`config.mk`:
```
export PLATFORM = asap7
export DESIGN_NAME = i2c_init_seq
export DESIGN_NICKNAME = d
export VERILOG_FILES = /design/src/rtl/i2c_init_seq_pkg.sv /design/src/rtl/i2c_init_seq.sv
export SDC_FILE = /design/constraint.sdc
export NUM_CORES = 1
export LEC_CHECK = 0
export BUFFER_PORTS_ARGS = -buffer_cell BUFx4_ASAP7_75t_R
export CORE_MARGIN = 2
export CORE_UTILIZATION = 45
export CORNER = TC
export CTS_CLUSTER_DIAMETER = 25
export DETAILED_ROUTE_END_ITERATION = 12
export GPL_TIMING_DRIVEN = 0
export MAX_ROUTING_LAYER = M5
export PLACE_DENSITY = 0.71
export REMOVE_ABC_BUFFERS = 1
export SYNTH_ARGS = -nofsm -noshare
export SYNTH_HDL_FRONTEND = slang
export SYNTH_SLANG_ARGS = --single-unit
```
`constraint.sdc`:
```
# times in ps, capacitances in fF
create_clock -name clk -period 310 [get_ports clk]
set_input_delay 15.5 -clock clk [delete_from_list [all_inputs] [get_ports clk]]
set_output_delay 15.5 -clock clk [all_outputs]
set_load 0.5 [all_outputs]
```
`src/rtl/i2c_init_seq_pkg.sv`:
```
// Shared definitions for the I2C init sequencer: state encoding, default device address
// and the packet-slice offset helper used to unpack the flat packet table.
package i2c_init_seq_pkg;

    typedef enum logic [2:0] {
        ST_IDLE,
        ST_SEND,
        ST_WAIT,
        ST_GAP,
        ST_DONE,
        ST_ERROR
    } state_e;

    localparam logic [6:0] DEFAULT_DEV_ADDR = 7'h21;

    // LSB position of packet idx inside a flat table of data_w-bit packets
    function automatic int unsigned pkt_lsb(input int unsigned idx, input int unsigned data_w);
        return idx * data_w;
    endfunction

endpackage

```
`src/rtl/i2c_init_seq.sv`:
```
// Walks a flat table of config bytes through the i2c_master start/ready handshake, with
// inter-packet gap, accept timeout, done pulse, progress index and optional repeat.
module i2c_init_seq
    import i2c_init_seq_pkg::*;
#(
    parameter int unsigned MAX_PACKETS = 8,
    parameter int unsigned DATA_W      = 8,
    parameter int unsigned ADDR_W      = 7,
    parameter int unsigned GAP_W       = 8,
    parameter int unsigned TIMEOUT     = 1023,
    parameter int unsigned CNT_W       = $clog2(MAX_PACKETS + 1)
) (
    input  logic                          clk,
    input  logic                          reset,
    input  logic                          start,
    input  logic                          repeat_mode,
    input  logic [ADDR_W-1:0]             dev_addr,
    input  logic [MAX_PACKETS*DATA_W-1:0] flat_i2c_data,
    input  logic [CNT_W-1:0]              packets,
    input  logic [GAP_W-1:0]              gap_cycles,
    input  logic                          m_ready,
    output logic                          m_start,
    output logic [ADDR_W-1:0]             m_addr,
    output logic [DATA_W-1:0]             m_data,
    output logic                          busy,
    output logic                          done,
    output logic                          error,
    output logic [CNT_W-1:0]              packet_idx
);

    localparam int unsigned IDX_W = (MAX_PACKETS > 1) ? $clog2(MAX_PACKETS) : 1;
    localparam int unsigned TBL_N = 2 ** IDX_W;
    localparam int unsigned TMO_W = (TIMEOUT > 1) ? $clog2(TIMEOUT + 1) : 1;
    localparam logic [CNT_W-1:0] MAX_CNT  = CNT_W'(MAX_PACKETS);
    localparam logic [TMO_W-1:0] TMO_LAST = TMO_W'(TIMEOUT - 1);

    state_e              state_q,   state_d;
    logic [CNT_W-1:0]    idx_q,     idx_d;
    logic [CNT_W-1:0]    pkts_q,    pkts_d;
    logic [GAP_W-1:0]    gap_q,     gap_d;
    logic [GAP_W-1:0]    gcnt_q,    gcnt_d;
    logic [TMO_W-1:0]    tmo_q,     tmo_d;
    logic                m_start_q, m_start_d;
    logic [ADDR_W-1:0]   m_addr_q,  m_addr_d;
    logic [DATA_W-1:0]   m_data_q,  m_data_d;
    logic                busy_q,    busy_d;
    logic                done_q,    done_d;
    logic                err_q,     err_d;

    logic [DATA_W-1:0]   pkt_tbl [TBL_N];
    logic [CNT_W-1:0]    idx_nxt;
    logic [DATA_W-1:0]   pkt_cur;
    logic [DATA_W-1:0]   pkt_nxt;

    // Table padded to a power of two so any IDX_W-bit index is in range
    for (genvar k = 0; k < TBL_N; k++) begin : g_tbl
        if (k < MAX_PACKETS) begin : g_pkt
            assign pkt_tbl[k] = flat_i2c_data[pkt_lsb(k, DATA_W) +: DATA_W];
        end else begin : g_pad
            assign pkt_tbl[k] = '0;
        end
    end

    assign idx_nxt = idx_q + CNT_W'(1);
    assign pkt_cur = pkt_tbl[IDX_W'(idx_q)];
    assign pkt_nxt = pkt_tbl[IDX_W'(idx_nxt)];

    always_ff @(posedge clk or negedge reset) begin
        if (!reset) begin
            state_q   <= ST_IDLE;
            idx_q     <= '0;
            pkts_q    <= '0;
            gap_q     <= '0;
            gcnt_q    <= '0;
            tmo_q     <= '0;
            m_start_q <= 1'b0;
            m_addr_q  <= '0;
            m_data_q  <= '0;
            busy_q    <= 1'b0;
            done_q    <= 1'b0;
            err_q     <= 1'b0;
        end else begin
            state_q   <= state_d;
            idx_q     <= idx_d;
            pkts_q    <= pkts_d;
            gap_q     <= gap_d;
            gcnt_q    <= gcnt_d;
            tmo_q     <= tmo_d;
            m_start_q <= m_start_d;
            m_addr_q  <= m_addr_d;
            m_data_q  <= m_data_d;
            busy_q    <= busy_d;
            done_q    <= done_d;
            err_q     <= err_d;
        end
    end

    // Next-state and registered-output logic; entering SEND from WAIT/GAP raises m_start at once
    always_comb begin
        state_d   = state_q;
        idx_d     = idx_q;
        pkts_d    = pkts_q;
        gap_d     = gap_q;
        gcnt_d    = gcnt_q;
        tmo_d     = tmo_q;
        m_start_d = m_start_q;
        m_addr_d  = m_addr_q;
        m_data_d  = m_data_q;
        busy_d    = busy_q;
        done_d    = 1'b0;
        err_d     = err_q;

        unique case (state_q)
            ST_IDLE: begin
                if (start) begin
                    state_d  = ST_SEND;
                    m_addr_d = dev_addr;
                    pkts_d   = (packets > MAX_CNT) ? MAX_CNT : packets;
                    gap_d    = gap_cycles;
                    idx_d    = '0;
                    tmo_d    = '0;
                    err_d    = 1'b0;
                    busy_d   = 1'b1;
                end
            end
            ST_SEND: begin
                if (pkts_q == '0) begin
                    state_d = ST_DONE;
                    busy_d  = 1'b0;
                    done_d  = 1'b1;
                end else if (m_start_q && !m_ready) begin
                    state_d   = ST_WAIT;
                    m_start_d = 1'b0;
                end else if (m_start_q && (TIMEOUT != 0) && (tmo_q == TMO_LAST)) begin
                    state_d   = ST_ERROR;
                    m_start_d = 1'b0;
                    busy_d    = 1'b0;
                    err_d     = 1'b1;
                end else begin
                    m_start_d = 1'b1;
                    m_data_d  = pkt_cur;
                    if (m_start_q) begin
                        tmo_d = tmo_q + TMO_W'(1);
                    end
                end
            end
            ST_WAIT: begin
                if (m_ready) begin
                    if (idx_q == pkts_q - CNT_W'(1)) begin
                        done_d = 1'b1;
                        if (repeat_mode && start) begin
                            state_d   = ST_SEND;
                            idx_d     = '0;
                            m_start_d = 1'b1;
                            m_data_d  = pkt_tbl[0];
                            tmo_d     = '0;
                        end else begin
                            state_d = ST_DONE;
                            busy_d  = 1'b0;
                        end
                    end else begin
                        idx_d = idx_nxt;
                        if (gap_q != '0) begin
                            state_d = ST_GAP;
                            gcnt_d  = '0;
                        end else begin
                            state_d   = ST_SEND;
                            m_start_d = 1'b1;
                            m_data_d  = pkt_nxt;
                            tmo_d     = '0;
                        end
                    end
                end
            end
            ST_GAP: begin
                if (gcnt_q == gap_q - GAP_W'(1)) begin
                    state_d   = ST_SEND;
                    m_start_d = 1'b1;
                    m_data_d  = pkt_cur;
                    tmo_d     = '0;
                end else begin
                    gcnt_d = gcnt_q + GAP_W'(1);
                end
            end
            ST_DONE, ST_ERROR: begin
                if (!start) begin
                    state_d = ST_IDLE;
                end
            end
            default: state_d = ST_IDLE;
        endcase
    end

    assign m_start    = m_start_q;
    assign m_addr     = m_addr_q;
    assign m_data     = m_data_q;
    assign busy       = busy_q;
    assign done       = done_q;
    assign error      = err_q;
    assign packet_idx = idx_q;

endmodule

```
[Word-level counts from Yosys, hierarchy flattened]
Index checks and enable logic that the tools add are counted.
W data, S select, Z words.
Storage, ports and cells
  output and inout bits: 23
  bits in registers: 56
  bits of input ports: 88
  word-level logic and storage cells: 146
Operators by class
  muxes and demuxes: 74
  order comparisons: 3
  bitwise operators: 2
  reductions and logical operators: 23
  eq/ne operators: 27
  $add $sub $neg: 5
Operators with widths (number)
  $mux W8: 16
  $mux W10: 10
  $bmux W8 S3: 2
  $pmux W10 S4: 1
  $ne A2 B2 Y1 const B: 14
  $mux W3: 9
  $pmux W8 S3: 1
  $mux W1: 22
  $mux W4: 5
  $pmux W8 S2: 1
  $pmux W3 S5: 1
  $reduce_and A5 Y1: 3
  $ne A3 B3 Y1 const B: 4
  $add A10 B1 Y10 const B: 1
  $eq A10 B10 Y1 const B: 1
  $reduce_and A10 Y1: 1
  $add A8 B1 Y8 const B: 1
  $eq A8 B8 Y1: 1
  $ge A4 B4 Y1 const B: 2
  $not A3 Y4: 2
  $pmux W4 S2: 1
  $reduce_and A8 Y1: 1
  $reduce_bool A8 Y1: 1
  $sub A8 B1 Y8 const B: 1
  other kinds (23): 32

[Logic depth before layout (Yosys ltp)]
Gate-level depths: netlist (run 1).
  depth in word-level cells: 9
  mapped depth: 9
  gate-level depth less buffers: 7

[Worst setup path after synthesis (run 1)]
Ideal clock, no wire load.
  kind: reg2reg
  from: register tmo_q[1]
  to: register tmo_q[8]
  stages on the path, launching flop included: 9
  arrival: 313.8 ps
  path buffers: 1
  slack: -31.3 ps
  period minus slack after synthesis: 341.3 ps
  required time: 282.5 ps
  library setup time: 27.5 ps
  cell sequence: DFFASRHQNx1 > OR4x1 > OR5x1 > OR2x2 > AO21x1 > OA211x2 > BUFx6f > AND4x1 > OAI22x1
On the way
  cells in the longest elaborated chain, start to end: 6
  elaborated cells between the ends (all ways): 10
  those cells by class: 1 x add/sub; 2 x eq/ne; 5 x mux; 2 x reduce/logical
RTL lines
  from (decl): RTL line i2c_init_seq.sv:42  | logic [TMO_W-1:0] tmo_q, tmo_d;
  from (signal assigned): RTL line i2c_init_seq.sv:88  | tmo_q <= tmo_d;
  $add A10 B1 Y10: RTL line i2c_init_seq.sv:143  | tmo_d = tmo_q + TMO_W'(1);
  $mux W10: RTL line i2c_init_seq.sv:142  | if (m_start_q) begin
  $mux W10: RTL line i2c_init_seq.sv:134  | end else if (m_start_q && (TIMEOUT != 0) && (tmo_q == TMO_LAST)) begin
  $mux W10: RTL line i2c_init_seq.sv:131  | end else if (m_start_q && !m_ready) begin
  $mux W10: RTL line i2c_init_seq.sv:127  | if (pkts_q == '0) begin
  $pmux W10 S4: RTL line i2c_init_seq.sv:113  | unique case (state_q)
Several ways; a longest one is shown, not always the timed one. The select of a mux whose other input is x is not followed.
A chain may end at the register's enable or synchronous reset.

[Worst setup path after layout (run 1)]
  from: register gap_q[1]
  to: register m_data_q[4], in the netlist m_data[4]
On the way
  cells in the longest elaborated chain, start to end: 4
  elaborated cells between the ends (all ways): 6
  those cells by class: 1 x add/sub; 3 x eq/ne; 2 x reduce/logical
RTL lines
  from (decl): RTL line i2c_init_seq.sv:40  | logic [GAP_W-1:0] gap_q, gap_d;
  from (signal assigned): RTL line i2c_init_seq.sv:86  | gap_q <= gap_d;
  $sub A8 B1 Y8: RTL line i2c_init_seq.sv:176  | if (gcnt_q == gap_q - GAP_W'(1)) begin
  $eq A8 B8 Y1: RTL line i2c_init_seq.sv:176
  $ne A2 B2 Y1 (no line)
  $reduce_and A8 Y1 (no line) *
  to (signal assigned): RTL line i2c_init_seq.sv:91  | m_data_q <= m_data_d;
  to (decl): RTL line i2c_init_seq.sv:45  | logic [DATA_W-1:0] m_data_q, m_data_d;
Mark *: on every way between the ends. The rest lies on a longest branch, timed or not.

==> flow_metrics.tcl, run 1 <==
set metrics [dict create \
    outcome "complete, but fails checks" \
    violations "negative setup slack" \
    dieArea_um2 274 \
    clock-sinks 56 \
    gp_congestion 0.614 \
    grt_start_max_net_pins 51 \
    gr-usage-all-layers 0.104 \
    critPathMostFrequentCell "BUFx6f" \
    clock_path_buffers 2 \
    route.detailed.drc 0 \
    post_synth_num_cell_types 45 \
    first_iter_violations 176 \
    period_share 1.12 \
    synth_top_area_frac 0.299 \
    dr.pass1.iters 4 \
    num_vias 6253 \
    grt_overflow 0 \
    clk_latency_ps 61 \
    hold_path.class "input pin to register" \
    crit_type "register to register" \
    required_ps 353 \
    ys_warn_count 1 \
    synthArstFlopShare 1.00 \
    fmax_mhz 2880 \
    ioPinCount 111 \
    synthTopCellsByArea "DFFASRHQNx1, AO21x1, AND2x2, OA211x2, INVx1" \
    drt-wirelength-per-cell_um 2.11 \
    dpl_cell_area_um2 84.6 \
    tns_ps -909 \
    fin_worst_skew_ps 5.35 \
    syn_area_um2 71.0 \
    synth.most_common_cell "AO21x1" \
    yosys-top-cells-count "AO21x1, INVx1, DFFASRHQNx1" \
    worst_slew_pin_slew_ps 221 \
    relSlewSlack 0.310 \
    dpl.hpwl_mm 1.29 \
    setup_viol 32 \
    synthToLayoutAreaGrowth_pct 33.2 \
    ys.flop_type "DFFASRHQNx1" \
    multiInputGateArea_um2 44.3 \
    grt_pass1_vias 5866 \
    nNetsFinal 886 \
    end_kind "register" \
    rsz0062_at_grt "true" \
    initial_core_util 0.468 \
    critPathSlowestCell "DFFASRHQNx1" \
    cts-root-buf "BUFx4" \
    worstPathMaxFanout 6 \
    cp-start-kind "register" \
    ys_ff_latch 56 \
    path_clk_slew_ps 31 \
    vdd.ir_drop.worst_mv 5.07 \
    post-route-util 0.624 \
    die_w_um 16.6 \
    fin_crit_ps 347 \
    cap_violations 0 \
    final_cell_area_um2 94.5 \
    rows 45 \
    routed_wl_mm 1.88 \
    fillers 774 \
    power_density_nw_per_um2 19300 \
    dieHeight_um 16.6 \
    max_stage_delay_ps 73 \
    hold_viol 0 \
    cts_made_buffers 5 \
    seq_area_um2 21.2 \
    slew_viol_final 0 \
    cp_top_family "buffers and inverters" \
    avgSynthCellArea_um2 0.124 \
    ys_seq_area_frac 0.299 \
    p_leak_nw 77.3 \
    avgViaCountPerCell 7.04 \
    fp.coreArea_um2 152 \
    drive_gt1_frac 0.451 \
    crit_chain "BUFx3 > XOR2x2 > OR3x1 > AO31x2 > OR4x2 > OAI21x1 > BUFx6f > BUFx12f > NAND2x2 > BUFx6f > AOI21x1" \
    holdWs_ps 6.04 \
    grt_pass1_wl_mm 2.95 \
    critPathBufInv 4 \
    crit_arrival_ps 390 \
    timing.final.ws_setup_ps -37.3 \
    synth_top_cell_by_area "DFFASRHQNx1" \
    antenna_left 0 \
    cts_tree "done" \
    htree_levels 2 \
    io_buffers 110 \
    syn_inst 571 \
    diodes 0 \
]
-- metal layers --
metal,vias up,global-route usage,wire [um]
M7,-,-,0
M5,0,0.0255,79
M1,2382,-,-
M3,427,0.165,911
M2,3384,0.165,641
M6,0,-,0
M4,60,0.0351,242
-- cells by family after synthesis --
group	after synthesis	share of synthesized area
AOI/OAI and AO/OA	195	0.312
and+or+nand+nor	194	0.259
buffers and inverters	109	0.0925
DFF	56	0.299
xor gates and xnor gates	16	0.0366
other	1	0.000616
-- layout make-up --
class                   instances  share of cell area
clock buffers                   7             0.00833
flip-flops and latches         56               0.225
multi-input cells             407               0.469
repair buffers                201               0.210
inverters                      71              0.0339
well taps                      90              0.0278
tie cells                      56              0.0259
-- worst register-to-register path, stage by stage, from the launching register on --
cell         delay, ps
DFFASRHQNx1         73
BUFx3               29
XOR2x2              27
OR3x1               30
AO31x2              20
OR4x2               40
OAI21x1             19
BUFx6f              23
BUFx12f             19
NAND2x2             16
BUFx6f              24
AOI21x1             12
-- power breakdown --
| part | switching, mW | internal (mW) | total (mW) | leakage, nW |
|---|---|---|---|---|
| Sequential | 0.0609 | 0.290 | 0.351 | 9.14 |
| Combinational | 0.642 | 0.721 | 1.36 | 67.1 |
| Clock | 0.0668 | 0.0463 | 0.113 | 0.972 |
-- timing repair --
item                                    in CTS  in global routing
endpoints found under the setup margin      39                 32
pin swaps                                   12                 10
gates resized for setup                     27                  4
setup buffers                               42                  9
hold endpoints to repair                    76                  0
cloned                                       4                  0
hold buffers                                33                  0
-- placed cells by master, fill, tap and decap left out, types with 25 or more instances in the layout --
| cell type | count |
|---|---|
| NOR2x1 | 25 |
| AO21x1 | 71 |
| INVx1 | 66 |
| AND2x2 | 35 |
| DFFASRHQNx1 | 56 |
| BUFx3 | 43 |
| BUFx2 | 34 |
| TIEHIx1 | 56 |
| OA211x2 | 29 |
| BUFx4 | 116 |
| NAND2x1 | 31 |
| AND3x1 | 25 |
-- path summary, 6_finish.rpt --
path,startpoint,endpoint,slack [ps],cells past startpoint
worst min register to register,m_data[5],m_data[5],57,1
min in group asynchronous,reset,state_q[0],17,5
worst max register to register,gap_q[1],m_data[4],-37,11
max in group asynchronous,reset,m_data[1],202,5
worst max-delay path,gap_q[1],m_data[4],-37,11
worst min-delay path,flat_i2c_data[5],m_data[5],6,4
-- through the flow --
| stage | total power, mW | setup WS (ps) | std cells |
|---|---|---|---|
| after detailed placement | 1.49 | -226 | 793 |
| after global routing | 1.90 | -44.2 | 888 |
| after floorplan | 1.27 | -240 | 588 |
| final | 1.83 | -37.3 | 888 |
| after CTS | 1.78 | -34.9 | 879 |
| after global placement | 1.46 | -318 | 788 |
-- state kept, by name, indices dropped and copies added, names as in the netlist --
signal,flops
busy,1
gap_q,8
m_data,8
pkts_q,4
done,1
tmo_q,10
gcnt_q,8
packet_idx,4
m_addr,7
error,1
m_start,1
state_q,3
Power figures use the tool's default switching activity.
==> run 2: changes to the inputs <==
--- a/config.mk
+++ b/config.mk
@@ -9,6 +9,7 @@
 export CORE_MARGIN = 2
 export CORE_UTILIZATION = 45
 export CORNER = TC
+export CTS_BUF_LIST = BUFx4_ASAP7_75t_R BUFx8_ASAP7_75t_R
 export CTS_CLUSTER_DIAMETER = 25
 export DETAILED_ROUTE_END_ITERATION = 12
 export GPL_TIMING_DRIVEN = 0
==> flow_metrics.tcl, run 2 (synthesis gave the netlist of run 1 again) <==
set metrics [dict create \
    outcome "complete, but fails checks" \
    violations "negative setup slack" \
    grt_start_max_net_pins 51 \
    route.detailed.drc 0 \
    max_stage_delay_ps 72 \
    avgViaCountPerCell 7.01 \
    total_power_mw 1.82 \
    gp_congestion 0.614 \
    p_switching_uw 772 \
    holdWs_ps 5.76 \
    drt-wirelength-per-cell_um 2.11 \
    end_kind "register" \
    final_cell_area_um2 94.6 \
    vdd.ir_drop.worst_mv 5.15 \
    die_w_um 16.6 \
    ioPinCount 111 \
    crit_chain "BUFx3 > XOR2x2 > OR3x1 > AO31x2 > OR4x2 > OAI21x1 > BUFx6f > BUFx12f > NAND2x2 > BUFx6f > AOI21x1" \
    period_share 1.12 \
    htree_levels 2 \
    switching_share 0.423 \
    seqPwrFrac 0.192 \
    power_density_nw_per_um2 19300 \
    fin_crit_ps 347 \
    grt_pass1_wl_mm 2.96 \
    wl_m3_um 910 \
    clock-sinks 56 \
    hold_path.class "input pin to register" \
    grt_overflow 0 \
    hold_viol 0 \
    dpl.hpwl_mm 1.29 \
    fin_worst_skew_ps 4.37 \
    final_common_cell "BUFx4" \
    dieHeight_um 16.6 \
    worst_slew_pin_slew_ps 227 \
    largest-register "tmo_q" \
    crit_type "register to register" \
    cts_tree "done" \
    crit_arrival_ps 390 \
    required_ps 353 \
    dpl_cell_area_um2 84.6 \
    p_leak_nw 77.4 \
    clk_latency_ps 60 \
    p_clk_frac 0.057 \
    gr-usage-all-layers 0.105 \
    internal_power_mw 1.05 \
    rows 45 \
    cp-start-kind "register" \
    mostFrequentLayoutCells "BUFx4, AO21x1, INVx1" \
    initial_core_util 0.468 \
    cap_violations 0 \
    io_buffers 110 \
    first_iter_violations 172 \
    drive_gt1_frac 0.452 \
    slew_viol_final 0 \
    diodes 0 \
    dieArea_um2 274 \
    fmax_mhz 2880 \
    nNetsFinal 887 \
    routed_wl_mm 1.88 \
    timing.final.ws_setup_ps -37.5 \
    critPathMostFrequentCell "BUFx6f" \
    critPathSlowestCell "DFFASRHQNx1" \
    dr.pass1.iters 4 \
    largest_reg_flops 10 \
    rsz0062_at_grt "true" \
    relSlewSlack 0.290 \
    wl_m4_um 227 \
    cts-root-buf "BUFx4" \
    post-route-util 0.624 \
    worstPathMaxFanout 6 \
    fp.coreArea_um2 152 \
    setup_viol 31 \
    p_comb_frac 0.751 \
    cts_made_buffers 5 \
    num_vias 6229 \
    grt_pass1_vias 5882 \
    m2_length_um 650 \
    clock_path_buffers 2 \
    synthToLayoutAreaGrowth_pct 33.2 \
    antenna_left 0 \
    path_clk_slew_ps 30 \
]
==> run 2: final timing paths <==
| path | startpoint | to | slack [ps] | depth (start not counted) |
|---|---|---|---|---|
| max in group asynchronous | reset | m_data[1] | 198 | 5 |
| min in group asynchronous | reset | m_data[2] | 17 | 5 |
| worst min-delay path | flat_i2c_data[5] | m_data[5] | 6 | 4 |
| worst max register to register | gap_q[1] | m_data[4] | -37 | 11 |
| worst min register to register | m_data[5] | m_data[5] | 57 | 1 |
| worst max-delay path | gap_q[1] | m_data[4] | -37 | 11 |
==> run 2: what timing repair did <==
action	4_1_cts	5_1_grt
endpoints found under the hold margin	76	0
gates resized for setup	27	5
endpoints found under the setup margin	39	32
cloned	4	0
hold buffers	33	0
pin swaps	13	10
setup buffers	43	9
==> run 2: through the flow <==
stage	setup TNS (ps)	setup slack, ps	instances
2_1_floorplan	-6572	-240	588
4_1_cts	-824	-34.8	880
5_1_grt	-1131	-44.3	889
3_5_place_dp	-5405	-226	793
3_3_place_gp	-8784	-318	788
6_report	-903	-37.5	889
==> run 2: layout make-up <==
cell class | count | area [um2]
Timing Repair Buffer | 202 | 20.0
Tie cell | 56 | 2.45
Fill cell | 775 | 57.0
Multi-Input combinational cell | 407 | 44.3
Tap cell | 90 | 2.62
Inverter | 71 | 3.21
Clock inverter | 1 | 0.0583
Clock buffer | 6 | 0.612
Sequential cell | 56 | 21.2
==> run 2: critical path, delay by kind of cell, from the launching register on <==
kind | cells | cell delay, ps
buffers and inverters | 4 | 93
AND/OR/NAND/NOR | 3 | 86
flip-flops | 1 | 72
AO/OA/AOI/OAI | 3 | 50
XOR/XNOR | 1 | 26
==> run 2: per-layer routing <==
| layer | track usage | up-vias | part of all wire |
|---|---|---|---|
| M1 | - | 2385 | - |
| M2 | 0.165 | 3408 | 0.35 |
| M3 | 0.166 | 366 | 0.49 |
| M4 | 0.0351 | 70 | 0.12 |
| M5 | 0.0255 | 0 | 0.047 |
| M6 | - | 0 | 0 |
| M7 | - | - | 0 |
==> run 2: power by group through the flow <==
stage | combinational, mW | clock (mW) | sequential (mW)
3_3_place_gp | 1.05 | 0 | 0.419
6_report | 1.37 | 0.103 | 0.351
2_1_floorplan | 0.870 | 0 | 0.403
5_1_grt | 1.43 | 0.110 | 0.355
4_1_cts | 1.32 | 0.103 | 0.350
3_5_place_dp | 1.09 | 0 | 0.404
